### config.mk
export PLATFORM = asap7
export DESIGN_NAME = pp_stream_gen
export DESIGN_NICKNAME = d
export VERILOG_FILES = /design/src/rtl/matraptor_pkg.sv /design/src/rtl/pp_stream_gen.sv
export SDC_FILE = /design/constraint.sdc
export NUM_CORES = 2
export LEC_CHECK = 0
export ABC_AREA = 1
export ABC_CLOCK_PERIOD_IN_PS = 1785
export BUFFER_PORTS_ARGS = -buffer_cell BUFx2_ASAP7_75t_R
export CAP_MARGIN = 40
export CORE_ASPECT_RATIO = 1.25
export CORE_MARGIN = 3
export CORE_UTILIZATION = 43
export CORNER = TC
export DETAILED_ROUTE_END_ITERATION = 16
export PLACE_DENSITY = 0.58
export RECOVER_POWER = 25
export SETUP_SLACK_MARGIN = 50.0
export SYNTH_ARGS = -nofsm -noshare
export SYNTH_HDL_FRONTEND = slang
export SYNTH_SLANG_ARGS = --single-unit
export TNS_END_PERCENT = 100
### constraint.sdc
# times in ps, capacitances in fF
create_clock -name clk -period 1785 [get_ports clk]
set_input_delay 178.5 -clock clk [delete_from_list [all_inputs] [get_ports clk]]
set_output_delay 178.5 -clock clk [all_outputs]
set_load 1 [all_outputs]
### src/rtl/matraptor_pkg.sv
// ============================================================================
// matraptor_pkg : widths, FSM state encoding and partial-product beat shared
//                 by the stream generator and the merge PE.
// Revision      : 1.0
// ============================================================================
`default_nettype none

package matraptor_pkg;

  localparam int unsigned C_DATA_W = 32;
  localparam int unsigned C_IDX_W  = 16;
  localparam int unsigned C_PTR_W  = 16;

  typedef enum logic [3:0] {
    S_IDLE   = 4'd0,
    S_A_PTR0 = 4'd1,
    S_A_PTR1 = 4'd2,
    S_A_ENT  = 4'd3,
    S_B_PTR0 = 4'd4,
    S_B_PTR1 = 4'd5,
    S_B_ENT  = 4'd6,
    S_EMIT   = 4'd7,
    S_FIN    = 4'd8
  } pp_state_t;

  typedef struct packed {
    logic [C_DATA_W-1:0] val;
    logic [C_IDX_W-1:0]  row;
    logic [C_IDX_W-1:0]  col;
    logic                last;
  } pp_beat_t;

endpackage

`default_nettype wire

### src/rtl/pp_stream_gen.sv
// ============================================================================
// pp_stream_gen : walks CSR matrices A and B and streams the partial products
//                 a(i,k)*b(k,j) in row / A-entry / B-entry order.
// Revision      : 1.0
// ============================================================================
`default_nettype none

module pp_stream_gen
  import matraptor_pkg::*;
#(
  parameter int unsigned DATA_W = C_DATA_W,
  parameter int unsigned IDX_W  = C_IDX_W,
  parameter int unsigned PTR_W  = C_PTR_W
) (
  input  logic              clk,
  input  logic              rst_n,
  input  logic              start,
  input  logic [IDX_W-1:0]  num_rows,
  output logic              busy,
  output logic              done,
  output logic [IDX_W-1:0]  a_ptr_addr,
  input  logic [PTR_W-1:0]  a_ptr_data,
  output logic [PTR_W-1:0]  a_ent_addr,
  input  logic [IDX_W-1:0]  a_col_data,
  input  logic [DATA_W-1:0] a_val_data,
  output logic [IDX_W-1:0]  b_ptr_addr,
  input  logic [PTR_W-1:0]  b_ptr_data,
  output logic [PTR_W-1:0]  b_ent_addr,
  input  logic [IDX_W-1:0]  b_col_data,
  input  logic [DATA_W-1:0] b_val_data,
  output logic              out_valid,
  input  logic              out_ready,
  output logic [DATA_W-1:0] out_val,
  output logic [IDX_W-1:0]  out_row,
  output logic [IDX_W-1:0]  out_col,
  output logic              out_last
);

  localparam logic [IDX_W-1:0] C_IDX_ONE = {{(IDX_W-1){1'b0}}, 1'b1};
  localparam logic [PTR_W-1:0] C_PTR_ONE = {{(PTR_W-1){1'b0}}, 1'b1};

  pp_state_t         r_state;
  logic [IDX_W-1:0]  r_num_rows;
  logic [IDX_W-1:0]  r_row;
  logic [PTR_W-1:0]  r_a_idx;
  logic [PTR_W-1:0]  r_a_end;
  logic [PTR_W-1:0]  r_b_end;
  logic [DATA_W-1:0] r_a_val;
  logic [IDX_W-1:0]  r_a_ptr_addr;
  logic [PTR_W-1:0]  r_a_ent_addr;
  logic [IDX_W-1:0]  r_b_ptr_addr;
  logic [PTR_W-1:0]  r_b_ent_addr;
  logic              r_out_valid;
  logic [DATA_W-1:0] r_out_val;
  logic [IDX_W-1:0]  r_out_row;
  logic [IDX_W-1:0]  r_out_col;
  logic              r_out_last;
  logic              r_done;

  logic [DATA_W-1:0] w_prod;
  logic [PTR_W-1:0]  w_a_next;
  logic [PTR_W-1:0]  w_b_next;
  logic [IDX_W-1:0]  w_row_next;
  logic              w_a_more;
  logic              w_b_more;
  logic              w_row_more;

  assign w_prod     = r_a_val * b_val_data;
  assign w_a_next   = r_a_idx + C_PTR_ONE;
  assign w_b_next   = r_b_ent_addr + C_PTR_ONE;
  assign w_row_next = r_row + C_IDX_ONE;
  assign w_a_more   = (w_a_next != r_a_end);
  assign w_b_more   = (w_b_next != r_b_end);
  assign w_row_more = (w_row_next != r_num_rows);

  // The A row-pointer address always sits one row ahead, so ptr[i] is already
  // on a_ptr_data when A_PTR0 is entered and each pointer pair costs two cycles.
  // The B entry address doubles as the current B entry index.
  always_ff @(posedge clk or negedge rst_n) begin
    if (!rst_n) begin
      r_state      <= S_IDLE;
      r_num_rows   <= '0;
      r_row        <= '0;
      r_a_idx      <= '0;
      r_a_end      <= '0;
      r_b_end      <= '0;
      r_a_val      <= '0;
      r_a_ptr_addr <= '0;
      r_a_ent_addr <= '0;
      r_b_ptr_addr <= '0;
      r_b_ent_addr <= '0;
      r_out_valid  <= 1'b0;
      r_out_val    <= '0;
      r_out_row    <= '0;
      r_out_col    <= '0;
      r_out_last   <= 1'b0;
      r_done       <= 1'b0;
    end else begin
      r_done <= 1'b0;
      case (r_state)
        S_IDLE: begin
          if (start) begin
            r_num_rows <= num_rows;
            r_row      <= '0;
            if (num_rows == '0) begin
              r_state <= S_FIN;
            end else begin
              r_a_ptr_addr <= C_IDX_ONE;
              r_state      <= S_A_PTR0;
            end
          end
        end
        S_A_PTR0: begin
          r_a_idx      <= a_ptr_data;
          r_a_ent_addr <= a_ptr_data;
          r_state      <= S_A_PTR1;
        end
        S_A_PTR1: begin
          r_a_end <= a_ptr_data;
          if (a_ptr_data != r_a_idx) begin
            r_state <= S_A_ENT;
          end else if (w_row_more) begin
            r_row        <= w_row_next;
            r_a_ptr_addr <= r_a_ptr_addr + C_IDX_ONE;
            r_state      <= S_A_PTR0;
          end else begin
            r_state <= S_FIN;
          end
        end
        S_A_ENT: begin
          // Prefetch the next A entry so a later return to A_ENT finds it ready.
          r_a_val      <= a_val_data;
          r_b_ptr_addr <= a_col_data;
          r_a_ent_addr <= w_a_next;
          r_state      <= S_B_PTR0;
        end
        S_B_PTR0: begin
          r_b_ptr_addr <= r_b_ptr_addr + C_IDX_ONE;
          r_state      <= S_B_PTR1;
        end
        S_B_PTR1: begin
          r_b_ent_addr <= b_ptr_data;
          r_state      <= S_B_ENT;
        end
        S_B_ENT: begin
          r_b_end <= b_ptr_data;
          if (b_ptr_data != r_b_ent_addr) begin
            r_state <= S_EMIT;
          end else if (w_a_more) begin
            r_a_idx <= w_a_next;
            r_state <= S_A_ENT;
          end else if (w_row_more) begin
            r_row        <= w_row_next;
            r_a_ptr_addr <= r_a_ptr_addr + C_IDX_ONE;
            r_state      <= S_A_PTR0;
          end else begin
            r_state <= S_FIN;
          end
        end
        S_EMIT: begin
          if (!r_out_valid) begin
            r_out_val   <= w_prod;
            r_out_row   <= r_row;
            r_out_col   <= b_col_data;
            r_out_last  <= !w_a_more && !w_b_more;
            r_out_valid <= 1'b1;
          end else if (out_ready) begin
            r_out_valid <= 1'b0;
            r_out_last  <= 1'b0;
            if (w_b_more) begin
              r_b_ent_addr <= w_b_next;
              r_state      <= S_B_ENT;
            end else if (w_a_more) begin
              r_a_idx <= w_a_next;
              r_state <= S_A_ENT;
            end else if (w_row_more) begin
              r_row        <= w_row_next;
              r_a_ptr_addr <= r_a_ptr_addr + C_IDX_ONE;
              r_state      <= S_A_PTR0;
            end else begin
              r_state <= S_FIN;
            end
          end
        end
        S_FIN: begin
          r_done       <= 1'b1;
          r_a_ptr_addr <= '0;
          r_state      <= S_IDLE;
        end
        default: r_state <= S_IDLE;
      endcase
    end
  end

  assign busy       = (r_state != S_IDLE);
  assign done       = r_done;
  assign a_ptr_addr = r_a_ptr_addr;
  assign a_ent_addr = r_a_ent_addr;
  assign b_ptr_addr = r_b_ptr_addr;
  assign b_ent_addr = r_b_ent_addr;
  assign out_valid  = r_out_valid;
  assign out_val    = r_out_val;
  assign out_row    = r_out_row;
  assign out_col    = r_out_col;
  assign out_last   = r_out_last;

endmodule

`default_nettype wire
==> run summary <==
status: complete, but fails checks
failing checks: slew limit
Initial Util: 43.49%
clk slew on worst S/H paths: 19 ps
RSZ-0062 raised after global routing: false
I/O Buffers: 279
#FFs+latches synth: 247
Compound-Gate Fraction of Synth Area: 10.44%
Distinct cells, synth: 43
largest cells by area after synthesis: DFFASRHQNx1 20%, FAx1 18%, NOR2x1 14%
CTS H-tree depth: 1
post-route clock skew: 10.94 ps
routed len/inst: 2.394 um
vias in the first global route: 28,920
Seq/Total Area, Yosys: 20.37%
Final nets: 4,836
num ports: 280
Yosys Warn Count: 1
Clock Tree Root: BUFx8
Worst R2R End: out_val[28]
DRC violations left: 0
async set-reset flop share out of synthesis: 100.0%
postcts setup bufs: 0
Critical Path Start Type: flip-flop
crit share post-route: 64.32%
routed wire length: 11.10 mm
critical path class: flip-flop to flip-flop
largest net degree at the start of global routing: 85
clock sinks: 247
TritonRoute pass-1 iters: 5
Slew headroom: -45.67%
CP arrival: 1219 ps
Worst Path Buf+Inv: 10
CTS buffer count: 17
critical path's largest stage delay: 86 ps
Critical R2R Launch: r_a_val[5]
cell row count: 134
Hold Path Depth: 1
die width: 35.24 um
Hold Path Class: flip-flop to flip-flop
antenna viol nets, final: 0
fmax: 870.9 MHz
Filler cells: 6,046
hold path startpoint: out_val[27]
final hold vios: 0
Worst Hold End: out_val[27]
minimum clock period: 1148 ps
post-synthesis adder-cell area fraction: 17.83%
register area: 93.63 um^2
final setup fails: 0
Slew @ Worst Pin: 466.1 ps
Top Family by Delay on Critical Path: adder cells
Netlist Area Pre-Place: 459.7 um^2
Worst path slowest cell: DFFASRHQNx1
max cap viols: 0
die area: 1500 um^2
Antenna Cells: 0
Most used DFF post-synth: DFFASRHQNx1
leading area contributor after synthesis: DFFASRHQNx1
Req. time, crit path: 1856 ps
Hold Buf Count CTS: 0
FF-to-FF path depth: 33
most frequent cells in the layout: 975 x INVx1, 725 x NOR2x1, 399 x FAx1
worst skew pair latency: 96 ps
Gate Count Post-Synth: 3,890
largest family of logic cells by synthesized area: simple AND/OR/NAND/NOR gates
Congestion Overflow GR: 0
clk buf depth: 3
Simple-Gate Fraction of Synth Area: 28.27%
All-Layer GR Usage: 8.927%
drt via density: 6.528
XOR/XNOR share of the synthesized area: 10.17%
TritonCTS clock tree: built
Gates resized, CTS repair: 0
first-pass GRT wire length: 16.81 mm
Final Slew Violations: 85
Reg2Reg Setup Slack: 637 ps
commonest non-fill, non-tap cell in the layout: INVx1
share of layout cells above drive strength 1: 20.65%
1st-iter DRT viols: 697
setup TNS: 0 ps
area growth from synthesis to layout: 8.069%
Core Area: 1057 um^2
Die Ht: 42.56 um
Post-Syn Area per Cell: 0.1182 um^2
post-synth top area share: 20.37%
worst-path fanout max: 23
via count: 30,260
hpwl dp: 9.001 mm
multi-input logic area: 306.7 um^2
CP Capture Type: flip-flop
Placer Congestion: 0.5886
[how the worst max path moves through the flow]
stage	from	end	slack, ps	depth (start not counted)
CTS	r_a_val[5]	out_val[28]	646	33
global route	r_a_val[5]	out_val[28]	587	33
global placement	b_val_data[4]	out_val[28]	546	35
detailed placement	b_val_data[4]	out_val[28]	550	35
floorplan	b_val_data[4]	out_val[28]	616	34
finish	r_a_val[5]	out_val[28]	637	33
[final cells by class]
cell class	instances	area share (%)
clock buffer	25	1.253
clock inverter	5	0.2084
inverter	996	8.843
multi-input combinational	2460	61.73
sequential	247	18.85
tap	336	1.972
tie	247	2.175
timing repair buffer	320	4.972
[metrics by stage]
stage	util [%]	hold slack, ps	instances	worst slack [ps]	instance area, um^2
after floorplan	-	54.77	4136	615.9	470.5
after global placement	46.25	56.85	4604	545.6	488.8
after detailed placement	46.29	57.46	4605	550.3	489.2
after CTS	46.97	57.01	4635	645.6	496.5
after global routing	47.00	58.76	4636	586.6	496.8
final	47.00	57.08	4636	636.8	496.8
[layer usage]
metal  vias to the layer above  GRT usage [%]  wire length (um)
M7                           -              0                 0
M1                       11020              -                 -
M6                           0              0                 8
M5                           4          1.528               297
M2                       17650          18.91              3805
M3                        1426          19.05              5651
M4                         165          3.785              1338
[synthesized netlist by cell type, types with 22 or more instances]
cell / number
INVx1: 976
AOI21x1: 39
NAND2x1: 171
FAx1: 399
XNOR2x2: 38
AND2x2: 107
BUFx2: 161
OAI21x1: 108
DFFASRHQNx1: 247
OA21x2: 22
AO21x1: 251
AND3x1: 88
NAND3x1: 67
XOR2x2: 248
NAND2x2: 48
NOR2x1: 725
[kinds of logic after synthesis]
logic type	after synthesis
compound gates	470
simple gates	1296
xor+xnor	291
flops	247
buf+inv	1182
fa+ha+maj	403
other cells	1
[flip-flops by register name (all words and copies together), names as in the netlist]
signal and flops:
r_a_end 16, done 1, r_a_idx 16, r_b_end 16, out_val 32, out_row 16, r_num_rows 16, a_ptr_addr 16
out_col 16, r_state 4, r_row 16, r_a_val 32, b_ptr_addr 16, out_valid 1, b_ent_addr 16, a_ent_addr 16
out_last 1
[worst register-to-register path: cells and delay by family (launching register included)]
kind,cells,stage delay [ps]
adders and majority gates,9,391
and+or+nand+nor,2,100
buffers and inverters,10,229
DFF,1,86
xor gates and xnor gates,1,32
AOI/OAI and AO/OA,11,287
Power is not shown: default switching activity piles up to over one toggle a cycle in this logic, so the estimate is an artifact.
